### src/rtl/life_rule_stage_if.sv
`default_nettype none
// ============================================================================
//  Module      : life_rule_stage_if
//  Description : Bundle of the column stream and word output handshake of
//                the Game of Life next-generation stage.
//                master : upstream row-buffer reader plus downstream SDRAM
//                         write path (drives stream inputs and acknowledge)
//                slave  : the rule stage itself
//                Signals:
//                  rowStart, cellValid, cellAbove/Center/Below  stream in
//                  word, wordIndex, wordValid, wordAcknowledge  word handshake
//                  rowDone, liveCount, overflow                 row status
//  Revision    : 1.0 - initial release
// ============================================================================
interface life_rule_stage_if #(
   parameter int WORD_BITS  = 16,
   parameter int INDEX_BITS = 6
);
   logic                  rowStart;
   logic                  cellValid;
   logic                  cellAbove;
   logic                  cellCenter;
   logic                  cellBelow;
   logic [WORD_BITS-1:0]  word;
   logic [INDEX_BITS-1:0] wordIndex;
   logic                  wordValid;
   logic                  wordAcknowledge;
   logic                  rowDone;
   logic [9:0]            liveCount;
   logic                  overflow;

   modport master (
      output rowStart, cellValid, cellAbove, cellCenter, cellBelow,
      output wordAcknowledge,
      input  word, wordIndex, wordValid, rowDone, liveCount, overflow
   );

   modport slave (
      input  rowStart, cellValid, cellAbove, cellCenter, cellBelow,
      input  wordAcknowledge,
      output word, wordIndex, wordValid, rowDone, liveCount, overflow
   );
endinterface
`default_nettype wire

### src/rtl/life_rule_stage.sv
`default_nettype none
// ============================================================================
//  Module      : life_rule_stage
//  Description : Computes the next generation of one center row from a
//                column-serial stream of the rows above, center and below.
//                Results are packed into WORD_BITS-bit words and handed to
//                the SDRAM write path through a 2-entry FIFO.
//                Ports:
//                  clk  - system clock, rising edge
//                  rst  - synchronous active-high reset
//                  bus  - life_rule_stage_if.slave (stream in, words out,
//                         rowDone / liveCount / overflow status)
//  Revision    : 1.0 - initial release
// ============================================================================
module life_rule_stage #(
   parameter int COLUMNS    = 640,
   parameter int WORD_BITS  = 16,   // power of two
   parameter int INDEX_BITS = 6
) (
   input  wire logic        clk,
   input  wire logic        rst,
   life_rule_stage_if.slave bus
);
   localparam int COL_W = $clog2(COLUMNS + 1);
   localparam int BIT_W = (WORD_BITS > 1) ? $clog2(WORD_BITS) : 1;

   localparam logic [1:0] IDLE  = 2'd0;
   localparam logic [1:0] RUN   = 2'd1;
   localparam logic [1:0] FLUSH = 2'd2;

   localparam logic [COL_W-1:0] c_last_col = COL_W'(COLUMNS - 1);
   localparam logic [BIT_W-1:0] c_last_bit = BIT_W'(WORD_BITS - 1);

   // ---------------------------------------------------------------------
   // State
   // ---------------------------------------------------------------------
   logic [1:0]            r_state;
   logic [COL_W-1:0]      r_col;          // columns accepted in this row
   logic [2:0]            r_win_left;     // {below, center, above}
   logic [2:0]            r_win_center;   // {below, center, above}
   logic [WORD_BITS-1:0]  r_asm;
   logic [9:0]            r_live;
   logic                  r_row_done;
   logic                  r_overflow;

   logic [WORD_BITS-1:0]  r_fifo_word [2];
   logic [INDEX_BITS-1:0] r_fifo_idx  [2];
   logic                  r_rd_ptr;
   logic                  r_wr_ptr;
   logic [1:0]            r_count;

   // ---------------------------------------------------------------------
   // Combinational datapath
   // ---------------------------------------------------------------------
   logic [2:0]            w_incoming;
   logic [2:0]            w_right;
   logic                  w_accept;
   logic                  w_flush;
   logic                  w_compute;
   logic [COL_W-1:0]      w_k;
   logic [BIT_W-1:0]      w_bit;
   logic [INDEX_BITS-1:0] w_word_idx;
   logic [3:0]            w_neigh;
   logic                  w_next;
   logic [WORD_BITS-1:0]  w_asm;
   logic                  w_push;
   logic                  w_pop;
   logic                  w_push_ok;

   always_comb begin
      w_incoming = {bus.cellBelow, bus.cellCenter, bus.cellAbove};

      // rowStart pre-empts everything: the old row is abandoned, so neither
      // an acceptance nor the flush-edge computation may happen alongside it.
      w_accept  = (r_state == RUN) && bus.cellValid && !bus.rowStart;
      w_flush   = (r_state == FLUSH) && !bus.rowStart;

      // Column 0 has no left neighbour pending, so its acceptance only
      // primes the window; every later acceptance resolves column r_col-1.
      w_compute = (w_accept && (r_col != '0)) || w_flush;

      // Beyond the last column the right neighbours are dead.
      w_right   = w_flush ? 3'b000 : w_incoming;

      // Column being resolved; in FLUSH r_col == COLUMNS so this is the last.
      w_k        = r_col - COL_W'(1);
      w_bit      = w_k[BIT_W-1:0];
      w_word_idx = INDEX_BITS'(w_k[COL_W-1:BIT_W]);

      w_neigh = 4'(r_win_left[0])   + 4'(r_win_left[1])   + 4'(r_win_left[2])
              + 4'(r_win_center[0])                       + 4'(r_win_center[2])
              + 4'(w_right[0])      + 4'(w_right[1])      + 4'(w_right[2]);

      w_next = (w_neigh == 4'd3) | (r_win_center[1] & (w_neigh == 4'd2));

      w_asm = r_asm;
      if (w_compute) begin
         w_asm[w_bit] = w_next;
      end

      w_push    = w_compute && (w_bit == c_last_bit);
      w_pop     = (r_count != 2'd0) && bus.wordAcknowledge;
      // A simultaneous pop frees the slot the push needs.
      w_push_ok = w_push && ((r_count != 2'd2) || w_pop);
   end

   // ---------------------------------------------------------------------
   // Row sequencing, window and assembly
   // ---------------------------------------------------------------------
   always_ff @(posedge clk) begin
      if (rst) begin
         r_state      <= IDLE;
         r_col        <= '0;
         r_win_left   <= '0;
         r_win_center <= '0;
         r_asm        <= '0;
         r_live       <= '0;
         r_row_done   <= 1'b0;
      end else begin
         r_row_done <= w_flush;

         if (bus.rowStart) begin
            r_state    <= RUN;
            r_live     <= '0;
            r_asm      <= '0;
            r_win_left <= '0;
            if (bus.cellValid) begin
               // Same-cycle column is column 0 of the new row.
               r_win_center <= w_incoming;
               r_col        <= COL_W'(1);
            end else begin
               r_win_center <= '0;
               r_col        <= '0;
            end
         end else begin
            if (w_compute) begin
               r_live <= r_live + 10'(w_next);
            end

            // A completed word leaves through the FIFO, so start afresh.
            r_asm <= w_push ? '0 : w_asm;

            if (w_accept) begin
               r_win_left   <= r_win_center;
               r_win_center <= w_incoming;
               r_col        <= r_col + COL_W'(1);
               if (r_col == c_last_col) begin
                  r_state <= FLUSH;
               end
            end

            if (w_flush) begin
               r_state <= IDLE;
            end
         end
      end
   end

   // ---------------------------------------------------------------------
   // 2-entry output FIFO; independent of rowStart so the previous row
   // keeps draining into the next.
   // ---------------------------------------------------------------------
   always_ff @(posedge clk) begin
      if (rst) begin
         r_fifo_word[0] <= '0;
         r_fifo_word[1] <= '0;
         r_fifo_idx[0]  <= '0;
         r_fifo_idx[1]  <= '0;
         r_rd_ptr       <= 1'b0;
         r_wr_ptr       <= 1'b0;
         r_count        <= 2'd0;
         r_overflow     <= 1'b0;
      end else begin
         if (w_pop) begin
            r_rd_ptr <= ~r_rd_ptr;
         end
         if (w_push_ok) begin
            r_fifo_word[r_wr_ptr] <= w_asm;
            r_fifo_idx[r_wr_ptr]  <= w_word_idx;
            r_wr_ptr              <= ~r_wr_ptr;
         end
         r_count <= r_count + {1'b0, w_push_ok} - {1'b0, w_pop};
         if (w_push && !w_push_ok) begin
            r_overflow <= 1'b1;
         end
      end
   end

   // ---------------------------------------------------------------------
   // Outputs; head data reads as zero while the FIFO is empty.
   // ---------------------------------------------------------------------
   assign bus.wordValid = (r_count != 2'd0);
   assign bus.word      = (r_count != 2'd0) ? r_fifo_word[r_rd_ptr] : '0;
   assign bus.wordIndex = (r_count != 2'd0) ? r_fifo_idx[r_rd_ptr]  : '0;
   assign bus.rowDone   = r_row_done;
   assign bus.liveCount = r_live;
   assign bus.overflow  = r_overflow;

endmodule
`default_nettype wire

### src/flat_wrapper.sv
// flat-port wrapper written by rule: the top's interface ports become plain ports
module life_rule_stage_flat 
#(
   parameter int COLUMNS    = 640,
   parameter int WORD_BITS  = 16,                  
   parameter int INDEX_BITS = 6
)
  (clk, rst, bus_rowStart, bus_cellValid, bus_cellAbove, bus_cellCenter, bus_cellBelow, bus_wordAcknowledge, bus_word, bus_wordIndex, bus_wordValid, bus_rowDone, bus_liveCount, bus_overflow);
  life_rule_stage_if #(.WORD_BITS(WORD_BITS), .INDEX_BITS(INDEX_BITS)) bus_i ();
  input  wire logic clk;
  input  wire logic rst;
  input wire logic [$bits(bus_i.rowStart)-1:0] bus_rowStart;
  input wire logic [$bits(bus_i.cellValid)-1:0] bus_cellValid;
  input wire logic [$bits(bus_i.cellAbove)-1:0] bus_cellAbove;
  input wire logic [$bits(bus_i.cellCenter)-1:0] bus_cellCenter;
  input wire logic [$bits(bus_i.cellBelow)-1:0] bus_cellBelow;
  input wire logic [$bits(bus_i.wordAcknowledge)-1:0] bus_wordAcknowledge;
  output wire logic [$bits(bus_i.word)-1:0] bus_word;
  output wire logic [$bits(bus_i.wordIndex)-1:0] bus_wordIndex;
  output wire logic [$bits(bus_i.wordValid)-1:0] bus_wordValid;
  output wire logic [$bits(bus_i.rowDone)-1:0] bus_rowDone;
  output wire logic [$bits(bus_i.liveCount)-1:0] bus_liveCount;
  output wire logic [$bits(bus_i.overflow)-1:0] bus_overflow;
  assign bus_i.rowStart = bus_rowStart;
  assign bus_i.cellValid = bus_cellValid;
  assign bus_i.cellAbove = bus_cellAbove;
  assign bus_i.cellCenter = bus_cellCenter;
  assign bus_i.cellBelow = bus_cellBelow;
  assign bus_i.wordAcknowledge = bus_wordAcknowledge;
  assign bus_word = bus_i.word;
  assign bus_wordIndex = bus_i.wordIndex;
  assign bus_wordValid = bus_i.wordValid;
  assign bus_rowDone = bus_i.rowDone;
  assign bus_liveCount = bus_i.liveCount;
  assign bus_overflow = bus_i.overflow;
  life_rule_stage #(.COLUMNS(COLUMNS), .WORD_BITS(WORD_BITS), .INDEX_BITS(INDEX_BITS)) u_core (.clk(clk), .rst(rst), .bus(bus_i));
endmodule
### config.mk
export PLATFORM = ihp-sg13g2
export DESIGN_NAME = life_rule_stage_flat
export DESIGN_NICKNAME = d
export VERILOG_FILES = /design/src/rtl/life_rule_stage_if.sv /design/src/rtl/life_rule_stage.sv /design/src/flat_wrapper.sv
export SDC_FILE = /design/constraint.sdc
export NUM_CORES = 1
export LEC_CHECK = 0
export ABC_CLOCK_PERIOD_IN_PS = 2800
export CAP_MARGIN = 25
export CORE_ASPECT_RATIO = 0.9
export CORE_MARGIN = 22
export CORE_UTILIZATION = 67
export DETAILED_ROUTE_END_ITERATION = 12
export DONT_BUFFER_PORTS = 1
export HOLD_SLACK_MARGIN = 0.03
export PLACE_DENSITY = 0.87
export SLEW_MARGIN = 25
export SYNTH_ARGS = -nofsm -noshare
export SYNTH_HDL_FRONTEND = slang
export SYNTH_SLANG_ARGS = --single-unit
### constraint.sdc
create_clock -name clk -period 2.8 [get_ports clk]
set_clock_uncertainty 0.1 [all_clocks]
set_input_delay 0.14 -clock clk [delete_from_list [all_inputs] [get_ports clk]]
set_output_delay 0.14 -clock clk [all_outputs]
set_load 0.05 [all_outputs]
# --- Yosys cells after proc, flatten, opt, wreduce, memory -nomap -nowiden ---
# Memory sizes are Yosys's and may differ from the RTL's. A register that Yosys moved wholly into a read port is not among the register bits.
# Index checks and enable logic that the tools add are counted.
classes:
  addsub: 12
  order_cmp: 2
  n_eq_ne: 7
  mux: 32
  bitwise: 4
  reduce_logical: 25
op_table:
  columns: ["cell", "n"]
  rows:
  - ["16-bit two-way mux", 3]
  - ["4-bit by 1-bit adder with 4-bit output", 6]
  - ["10-bit two-way mux", 2]
  - ["1-bit two-way mux", 19]
  - ["16-bit bitwise mux", 1]
  - ["16-bit OR reduction", 1]
  - ["3-bit two-way mux", 4]
  - ["6-bit two-way mux", 2]
  - ["10-bit by 1-bit adder with 10-bit output", 1]
  - ["10-bit by 1-bit adder with 10-bit output, second input constant", 1]
  - ["10-bit == test, second input constant", 1]
  - ["10-bit nonzero test", 1]
  - ["10-bit by 1-bit subtractor with 10-bit output, second input constant", 1]
  - ["1-bit logical AND", 9]
  - ["4-bit by 2-bit == test with 1-bit output, second input constant", 2]
  - ["3-bit nonzero test", 2]
  - ["3-bit OR reduction", 2]
  - ["6-bit OR reduction", 1]
  - ["4-bit by 5-bit < comparator with 1-bit output, second input constant", 1]
  - ["1-bit demux with 4-bit select", 1]
  - ["4-bit == test, second input constant", 1]
  - ["4-bit by 1-bit greater-or-equal comparator with 1-bit output, second input constant", 1]
  - ["2-bit AND reduction", 2]
  - ["2-bit nonzero test", 2]
  - ["12 further kinds", 15]
word_totals:
  reg_bits: 50
  ramBits: 44
  input_bits: 8
  word_cells: 96
  mem_count: 2
memory_table:
  columns: ["name", "depth", "word_bits", "rd", "rd_clocked_by_memory_dff", "write_ports", "line_no", "rtl"]
  rows:
  - ["u_core.r_fifo_word", 2, 16, 1, 1, 2, "life_rule_stage.sv:46", "logic [WORD_BITS-1:0] r_fifo_word [2];"]
  - ["u_core.r_fifo_idx", 2, 6, 1, 1, 2, "life_rule_stage.sv:47", "logic [INDEX_BITS-1:0] r_fifo_idx [2];"]

# --- Depth between registers and ports, before layout ---
# Gate-level depths: netlist of the first run.
depth:
  word_depth: 13
  mapped_depth: 12
  mapped_depth_nobuf: 8

# --- Worst setup path before layout of the first run ---
# Ideal clock, no wire load.
synth_path:
  path_type: "reg2reg"
  startpoint: "register u_core.r_win_left[1]"
  endpoint: "memory u_core.r_fifo_word[0][10]"
  setup_ns: 0.117
  arrival_ns: 1.576
  required_ns: 2.583
  setup_slack_ns: 1.007
  stages_incl_launch_ff: 12
  n_path_buf: 3
  period_less_slack_ns: 1.793
  cell_sequence: "dfrbpq_1 > buf_8 > xor2_1 > xnor2_1 > o21ai_1 > and3_1 > or4_1 > a21o_1 > buf_8 > buf_16 > o21ai_1 > a21o_1"
synth_lines:
  columns: ["element", "line_no", "rtl"]
  rows:
  - ["start, declared", "life_rule_stage.sv:39", "logic [2:0] r_win_left;"]
  - ["start signal, assigned", "life_rule_stage.sv:144", "r_win_left <= r_win_center;"]
  - ["end, declared", "life_rule_stage.sv:46", null]

==> run metrics, run 1 <==
status finished, violations left; violated checks fanout limit; final wirelength 16.6 mm; H-tree Lvls 4; Yosys reg bits 94; Critical Path AT 2.47 ns; initial core utilization 69.4%; fin. max-slew vios 0; Worst Hold Endpoint u_core.r_fifo_word[1][4]; PwrDens 257 nW/um2; cell area after synthesis 9530 um2; clock sink count 94; Mean Syn Cell Area 16.1 um2; Clk Tree Root Cell buf_4; die area 26700 um2; Syn. warnings 1; Core Area 13700 um2; placed insts 668; clock period minus worst slack 2.36 ns; Avg WL per Cell 23.7 um; Pre-Repair DR Iteration Count 5; GRT Total Usage 8.64%; WP data required 2.91 ns; Cell Rows 29; max-fanout violation count 1; Setup TNS 0 ns; Layout Nets 707; largest net degree at the start of global routing 37; Post-DP HPWL 12.3 mm; Via-to-Cell Ratio 6.10; final hold violations 0; PostCTS Resize Cnt 0; Worst slew margin 78.4%; initial antenna violation count 0; Reg area 4600 um2; clock buffer count from CTS 17; Final Cycle Share 84.2%; # fillers 578; RSZ-0062 raised after global routing no; Clock Latency Late Sink 0.33 ns; Main synth FF type dfrbpq_1; TAP cells 0; top-count cell post-synth dfrbpq_1; share of cells above drive strength 1 3.29%; I/O pin count 43; Layout Cells excl Fill 699; CP endpoint kind flop; hold depth 2; area growth from synthesis to final layout 9.73%; clock-pin slew on the worst setup and hold paths 0.04 ns; detailed-routed wire length on Metal4 887 um; area of the multi-input gates 4330 um2; critical path class in2reg; Worst Max-Slew Pin Slew 0.541 ns; DR WL Metal3 7.03 mm; grt ovf 0; max cap viols 0; Worst setup SP type primary input; Synth area leader dfrbpq_1; top post-synthesis cells by count dfrbpq_1 (94), nand2_1 (72), a21oi_1 (49); Iteration-0 DRC Markers 405; GP Congestion 0.500; register area share after synthesis 48.3%; count of different cell masters after synthesis 33; top cells by area, synth dfrbpq_1 (48%), nand2_1 (5.5%), a21oi_1 (4.7%); synthesized instance count 591; Synth top area share 48.3%; R2R setup slack 0.46 ns; Leak 259 nW; Critical Path Fanout Max 8; Vias 4262; maximum clock rate 0.424 GHz; first-pass GRT wire length 26.6 mm; DRC Markers 0; die height 157 um; worst vdd ir 0.00424 V; Final ANT Viol Nets 0; n_diodes 0; Critical R2R Capture u_core.r_fifo_word[0][9]; hold_sp rst; Tot Pwr 2.69 mW; FF-to-FF Start u_core.r_col[2]; IO Port Bufs 0; Die W 170 um; R2R cell count 10; vias in the first global route 4268; Bufs on Longest Clock Path 2; TritonCTS clock tree done; Metal2 wire length 8.65 mm; final setup fails 0; class of the worst hold path in2reg
-- logic make-up (layout without fill, tap and decap cells) --
family | count (synthesis) | count (layout) | share of synthesized area, %
buf+inv | 58 | 73 | 6.11
simple gates | 269 | 269 | 24.8
other cells | 1 | 94 | 0.0762
flops | 94 | 94 | 48.3
xor+xnor | 24 | 24 | 3.66
mux | 23 | 23 | 4.38
compound gates | 122 | 122 | 12.6
-- critical path, stage by stage --
cell and delay (ns):
dlygate4sd3_1 0.47, inv_1 0.11, buf_1 0.16, a21oi_1 0.13, a21oi_2 0.20, nand2b_1 0.27, nor2_2 0.20, nand3b_1 0.33
buf_1 0.28, mux2_1 0.19
-- worst max-delay path by stage --
stage	start	endpoint	slack (ns)	cells past startpoint
floorplan	u_core.r_win_left[1]	u_core.r_fifo_word[0][10]	1.01	11
global placement	u_core.r_col[2]	u_core.r_fifo_word[0][12]	0.60	10
detailed placement	u_core.r_col[2]	u_core.r_fifo_word[0][12]	0.53	10
CTS	u_core.r_col[2]	u_core.r_fifo_word[0][9]	0.45	10
global route	bus_rowStart	u_core.r_fifo_word[1][9]	0.30	10
finish	bus_rowStart	u_core.r_fifo_word[1][7]	0.44	10
-- placed cells by master (no fill, tap or decap), types with 3 or more instances in the layout --
| cell type | n |
|---|---|
| inv_1 | 15 |
| nor3_1 | 8 |
| a21oi_2 | 3 |
| mux2_1 | 23 |
| a21o_1 | 18 |
| and3_1 | 3 |
| nand2b_1 | 30 |
| nand4_1 | 10 |
| o21ai_1 | 47 |
| buf_8 | 16 |
| dlygate4sd3_1 | 7 |
| or3_1 | 6 |
| nand3b_1 | 11 |
| buf_1 | 34 |
| xor2_1 | 11 |
| a22oi_1 | 3 |
| and2_1 | 37 |
| a21oi_1 | 49 |
| nand3_1 | 18 |
| dfrbpq_1 | 94 |
| nor2b_1 | 21 |
| tiehi | 94 |
| nor2_1 | 38 |
| xnor2_1 | 13 |
| or2_1 | 9 |
| nand2_1 | 72 |
-- metal layers --
layer	vias to the layer above	part of all wire [%]	global-route usage, %
Metal5	-	0.17	0
Metal4	7	5.3	0.503
Metal3	163	42	13.0
Metal2	1923	52	22.3
Metal1	2169	-	-
-- report_power, final --
group          switching [mW]  internal (mW)  total, mW
Combinational          0.0743         0.0309      0.105
Sequential            0.00401           1.82       1.83
Clock                   0.322          0.433      0.755
-- registers in the layout, summed over array words and instances (netlist names), named ones only --
register	count
u_core.r_fifo_word	32
u_core.r_asm	15
u_core.r_fifo_idx	12
u_core.bus.liveCount	10
u_core.r_col	10
u_core.r_win_center	3
u_core.r_win_left	3
u_core.r_count	2
u_core.r_state	2
u_core.bus.overflow	1
u_core.bus.rowDone	1
u_core.r_rd_ptr	1
u_core.r_wr_ptr	1
-- stage by stage --
step | instance area, um2 | hold WS (ns) | setup WS (ns) | util, %
after floorplan | 10200 | 0.150 | 1.01 | -
after detailed placement | 9900 | 0.120 | 0.531 | 72.1
after global routing | 10500 | 0.0311 | 0.303 | 76.1
after CTS | 10400 | 0.0332 | 0.447 | 75.8
final | 10500 | 0.0518 | 0.441 | 76.1
after global placement | 9900 | 0.117 | 0.605 | 72.1
-- cell type report --
cell class / count / share of cell area (%)
tie: 94 / 6.53
clock inverter: 2 / 0.104
multi-input combinational: 438 / 41.4
sequential: 94 / 44.1
inverter: 13 / 0.677
timing repair buffer: 41 / 3.45
clock buffer: 17 / 3.75
-- what timing repair did --
item	CTS	global route
endpoints found under the hold margin	51	0
setup endpoints to repair	0	0
setup buffers	0	0
hold buffers	7	0
No activity file was read; power rests on OpenSTA's default activity.
==> inputs of run 2 (changes only) <==
ABC_CLOCK_PERIOD_IN_PS = 2120   (was 2800)
CORE_UTILIZATION = 57   (was 67)
PLACE_DENSITY = 0.78   (was 0.87)
clock period = 2.12 ns   (was 2.8 ns; I/O delays follow)
==> run metrics, run 2 (synthesis results as in run 1) <==
status finished, violations left; violated checks fanout limit; Final Cycle Share 96.5%; PwrDens 334 nW/um2; Layout Nets 729; R2R setup slack 0.07 ns; Post-DP HPWL 12.2 mm; # fillers 840; Largest regs u_core.r_fifo_word (32), u_core.r_asm (15), u_core.r_fifo_idx (12); H-tree Lvls 4; critical path class reg2reg; max-fanout violation count 1; Clk Tree Root Cell buf_4; Via-to-Cell Ratio 5.97; pre-CTS WS 0.0887 ns; clock-pin slew on the worst setup and hold paths 0.04 ns; IO Port Bufs 0; WP data required 2.24 ns; GP Congestion 0.494; area growth from synthesis to final layout 12.1%; Cell Rows 32; Worst Max-Slew Pin Slew 0.481 ns; Worst slew margin 80.8%; final hold violations 0; slack of the critical path 0.0739 ns; Metal2 GRT Util 18.9%; Pre-Repair DR Iteration Count 5; Core Area 16400 um2; I/O pin count 43; initial core utilization 58.0%; RSZ-0062 raised after global routing no; Clock Latency Late Sink 0.33 ns; Bufs on Longest Clock Path 2; Avg WL per Cell 23.1 um; Final ANT Viol Nets 0; GR peak layer Metal2; TAP cells 0; max reg flops 32; first-pass GRT wire length 26.4 mm; Vias 4305; final setup fails 0; class of the worst hold path in2reg; largest net degree at the start of global routing 37; final wirelength 16.7 mm; Metal4 Use GR 0%; DRC Markers 0; Top reg by flops u_core.r_fifo_word; share of cells above drive strength 1 4.44%; maximum clock rate 0.489 GHz; TritonCTS clock tree done; initial antenna violation count 0; Worst setup SP type flop; clock period minus worst slack 2.05 ns; commonest non-fill, non-tap cells in the layout dfrbpq_1 (94), tiehi (94), nand2_1 (72); grt ovf 0; die area 30000 um2; Critical Path AT 2.16 ns; worst vdd ir 0.00559 V; max cap viols 0; CP endpoint kind flop; n_diodes 0; Setup TNS 0 ns; Iteration-0 DRC Markers 243; vias in the first global route 4236; GRT Total Usage 7.39%; fin. max-slew vios 0; clock sink count 94; Leak 405 nW; Metal3 Resource Use GR 11.5%; Die W 180 um; clock buffer count from CTS 17; die height 167 um; Critical Path Fanout Max 8
==> run 2: final cells by class <==
type | count | area (um2) | share of cell area, %
multi-input cells | 438 | 4340 | 40.6
clock buffers | 17 | 392 | 3.67
inverters | 13 | 70.8 | 0.662
repair buffers | 63 | 581 | 5.44
flip-flops and latches | 94 | 4600 | 43.1
tie cells | 94 | 682 | 6.39
clock inverters | 2 | 10.9 | 0.102
==> run 2: worst paths after layout <==
path                        startpoint                         to  cells after the start
max               u_core.r_win_left[0]  u_core.r_fifo_word[0][14]                      9
min                       bus_rowStart    u_core.bus.liveCount[0]                      4
max reg2reg       u_core.r_win_left[0]  u_core.r_fifo_word[0][14]                      9
min reg2reg  u_core.r_fifo_word[0][15]  u_core.r_fifo_word[0][15]                      2
==> run 2: what timing repair did <==
item,4_1_cts,5_1_grt
setup buffers,0,6
hold buffers,10,1
endpoints found under the setup margin,0,32
endpoints found under the hold margin,54,1
resized for setup,0,3
==> run 2: where the power goes <==
part           switching [mW]  internal, mW  total [mW]
sequential            0.00591          2.41        2.41
combinational          0.0996        0.0490       0.149
clock                   0.436         0.572        1.01
total                   0.542          3.03        3.57
==> run 2: through the flow <==
step                      hold WS (ns)  std cells  total power, mW  utilization, %  area, um2
after floorplan                  0.116        684             2.55               -      10200
after global placement          0.0825        679             2.55            60.8       9990
after detailed placement        0.0911        679             2.55            60.8       9990
after CTS                       0.0686        708             3.58            64.3      10600
after global routing             0.125        721             3.66            65.0      10700
final                            0.112        721             3.57            65.0      10700
==> run 2: critical path, cell delays in order (launching register included) <==
cell and delay [ns]:
dfrbpq_1 0.23, xor2_1 0.20, xor2_1 0.30, nand4_1 0.18, nand4_1 0.09, o21ai_1 0.13, a21o_1 0.19, buf_2 0.15
o21ai_1 0.21, a21o_1 0.16
==> run 2: per-layer routing <==
metal	wire length, um	part of all wire (%)
Metal3	7280	44
Metal4	577	3.5
Metal2	8790	53
Metal5	3	0.018
==> inputs of run 3 (changes only) <==
--- a/config.mk
+++ b/config.mk
@@ -6,13 +6,13 @@
 export NUM_CORES = 1
 export LEC_CHECK = 0
-export ABC_CLOCK_PERIOD_IN_PS = 2120
+export ABC_CLOCK_PERIOD_IN_PS = 2400
 export CAP_MARGIN = 25
 export CORE_ASPECT_RATIO = 0.9
 export CORE_MARGIN = 22
-export CORE_UTILIZATION = 57
+export CORE_UTILIZATION = 67
 export DETAILED_ROUTE_END_ITERATION = 12
 export DONT_BUFFER_PORTS = 1
 export HOLD_SLACK_MARGIN = 0.03
-export PLACE_DENSITY = 0.78
+export PLACE_DENSITY = 0.87
 export SLEW_MARGIN = 25
 export SYNTH_ARGS = -nofsm -noshare
==> constraint.sdc (replaced) <==
create_clock -name clk -period 2.4 [get_ports clk]
set_clock_uncertainty 0.1 [all_clocks]
set_input_delay 0.12 -clock clk [delete_from_list [all_inputs] [get_ports clk]]
set_output_delay 0.12 -clock clk [all_outputs]
set_load 0.1 [all_outputs]
==> run metrics, run 3 (synthesis results as in run 1) <==
WP data required 2.50 ns; die height 157 um; Clock Latency Late Sink 0.33 ns; Worst slew margin 79.7%; detailed-routed wire length on Metal4 839 um; Avg WL per Cell 23.7 um; PwrDens 293 nW/um2; TritonCTS clock tree done; commonest non-fill, non-tap cells in the layout dfrbpq_1 (94), tiehi (94), nand2_1 (72); R2R setup slack 0.18 ns; Worst Max-Slew Pin Slew 0.509 ns; fin. max-slew vios 0; R2R cell count 10; critical path class in2reg; Setup TNS 0 ns; Metal2 GRT Util 24.0%; clock period minus worst slack 2.22 ns; status finished, violations left; class of the worst hold path in2reg; share of cells above drive strength 1 3.56%; clock buffer count from CTS 17; Via-to-Cell Ratio 6.01; Iteration-0 DRC Markers 346; Post-DP HPWL 13.0 mm; TAP cells 0; sequential power share 68.0%; max cap viols 0; P_sw 0.466 mW; RSZ-0062 raised after global routing no; Hold Slack 0.0326 ns; I/O pin count 43; clock-pin slew on the worst setup and hold paths 0.03 ns; Final Cycle Share 92.6%; IO Port Bufs 0; Layout Nets 739; die area 26700 um2; DR WL Metal3 7.08 mm; clock sink count 94; largest net degree at the start of global routing 37; Clk pwr share 28.0%; final setup fails 0; Metal2 wire length 9.44 mm; Top reg by flops u_core.r_fifo_word; Bufs on Longest Clock Path 2; Pre-Repair DR Iteration Count 5; final hold violations 0; violated checks fanout limit; Critical Path AT 2.32 ns; GRT Total Usage 8.92%; Core Area 13700 um2; Cell Rows 29; pre-CTS WS 0.206 ns; GR peak layer Metal2; Internal Power 2.67 mW; CP endpoint kind flop; DRC Markers 0; Leak 244 nW; worst vdd ir 0.00593 V; Final ANT Viol Nets 0; max reg flops 32; Worst setup SP type primary input; max-fanout violation count 1; first-pass GRT wire length 27.5 mm; Setup Buffers After CTS 0; H-tree Lvls 4; Vias 4395; hold depth 2; GP Congestion 0.496; Metal3 Resource Use GR 13.0%; Critical Path Fanout Max 8; Clk Tree Root Cell buf_4; Comb pwr share 4.0%; maximum clock rate 0.450 GHz; initial core utilization 69.4%; n_diodes 0; Metal4 Use GR 0.225%; area growth from synthesis to final layout 12.3%; vias in the first global route 4307; initial antenna violation count 0; Largest regs u_core.r_fifo_word (32), u_core.r_asm (15), u_core.r_fifo_idx (12); Sw Ratio 14.9%; Die W 170 um; grt ovf 0; slack of the critical path 0.178 ns; final wirelength 17.4 mm
[run 3: final cells by class]
cell class,count,area (um2)
Tie cell,94,682
Multi-Input combinational cell,438,4330
Clock buffer,17,392
Clock inverter,2,10.9
Fill cell,569,3030
Sequential cell,94,4600
Inverter,13,70.8
Timing Repair Buffer,73,606
[run 3: power by group through the flow]
stage               Combinational [mW]  Clock, mW  Sequential [mW]
global placement                0.0964          0             2.15
floorplan                        0.107          0             2.15
CTS                              0.117      0.890             2.13
detailed placement              0.0998          0             2.15
global route                     0.139      0.947             2.13
finish                           0.125      0.878             2.13
[run 3: timing repair]
action | in CTS | in global routing
hold buffers | 8 | 0
gates resized for setup | 0 | 1
endpoints found under the setup margin | 0 | 2
hold endpoints to repair | 53 | 0
[run 3: worst max-delay path: stages]
cell           delay, ns
dlygate4sd3_1       0.46
inv_1               0.17
buf_1               0.13
a21oi_1             0.18
nand4_1             0.12
nand4_1             0.14
o21ai_1             0.19
a21o_2              0.22
buf_1               0.17
buf_1               0.20
o21ai_1             0.11
a21oi_1             0.10
[run 3: path summary, 6_finish.rpt]
path	startpoint	end
min reg2reg	u_core.r_fifo_idx[0][1]	u_core.r_fifo_idx[0][1]
min	rst	u_core.r_fifo_word[1][11]
max	bus_rowStart	u_core.bus.liveCount[4]
max reg2reg	u_core.r_win_left[1]	u_core.bus.liveCount[7]
[run 3: layer usage]
layer / part of all wire, % / vias to the layer above
Metal1: - / 2234
Metal5: 0 / -
Metal3: 41 / 175
Metal2: 54 / 1986
Metal4: 4.8 / 0
[run 3: through the flow]
stage | area, um2 | instances | utilization (%) | power (mW)
3_3_place_gp | 10100 | 698 | 73.7 | 2.25
4_1_cts | 10700 | 725 | 77.6 | 3.14
2_1_floorplan | 10200 | 684 | - | 2.26
5_1_grt | 10700 | 731 | 77.9 | 3.21
6_report | 10700 | 731 | 77.9 | 3.13
3_5_place_dp | 10100 | 698 | 73.7 | 2.25
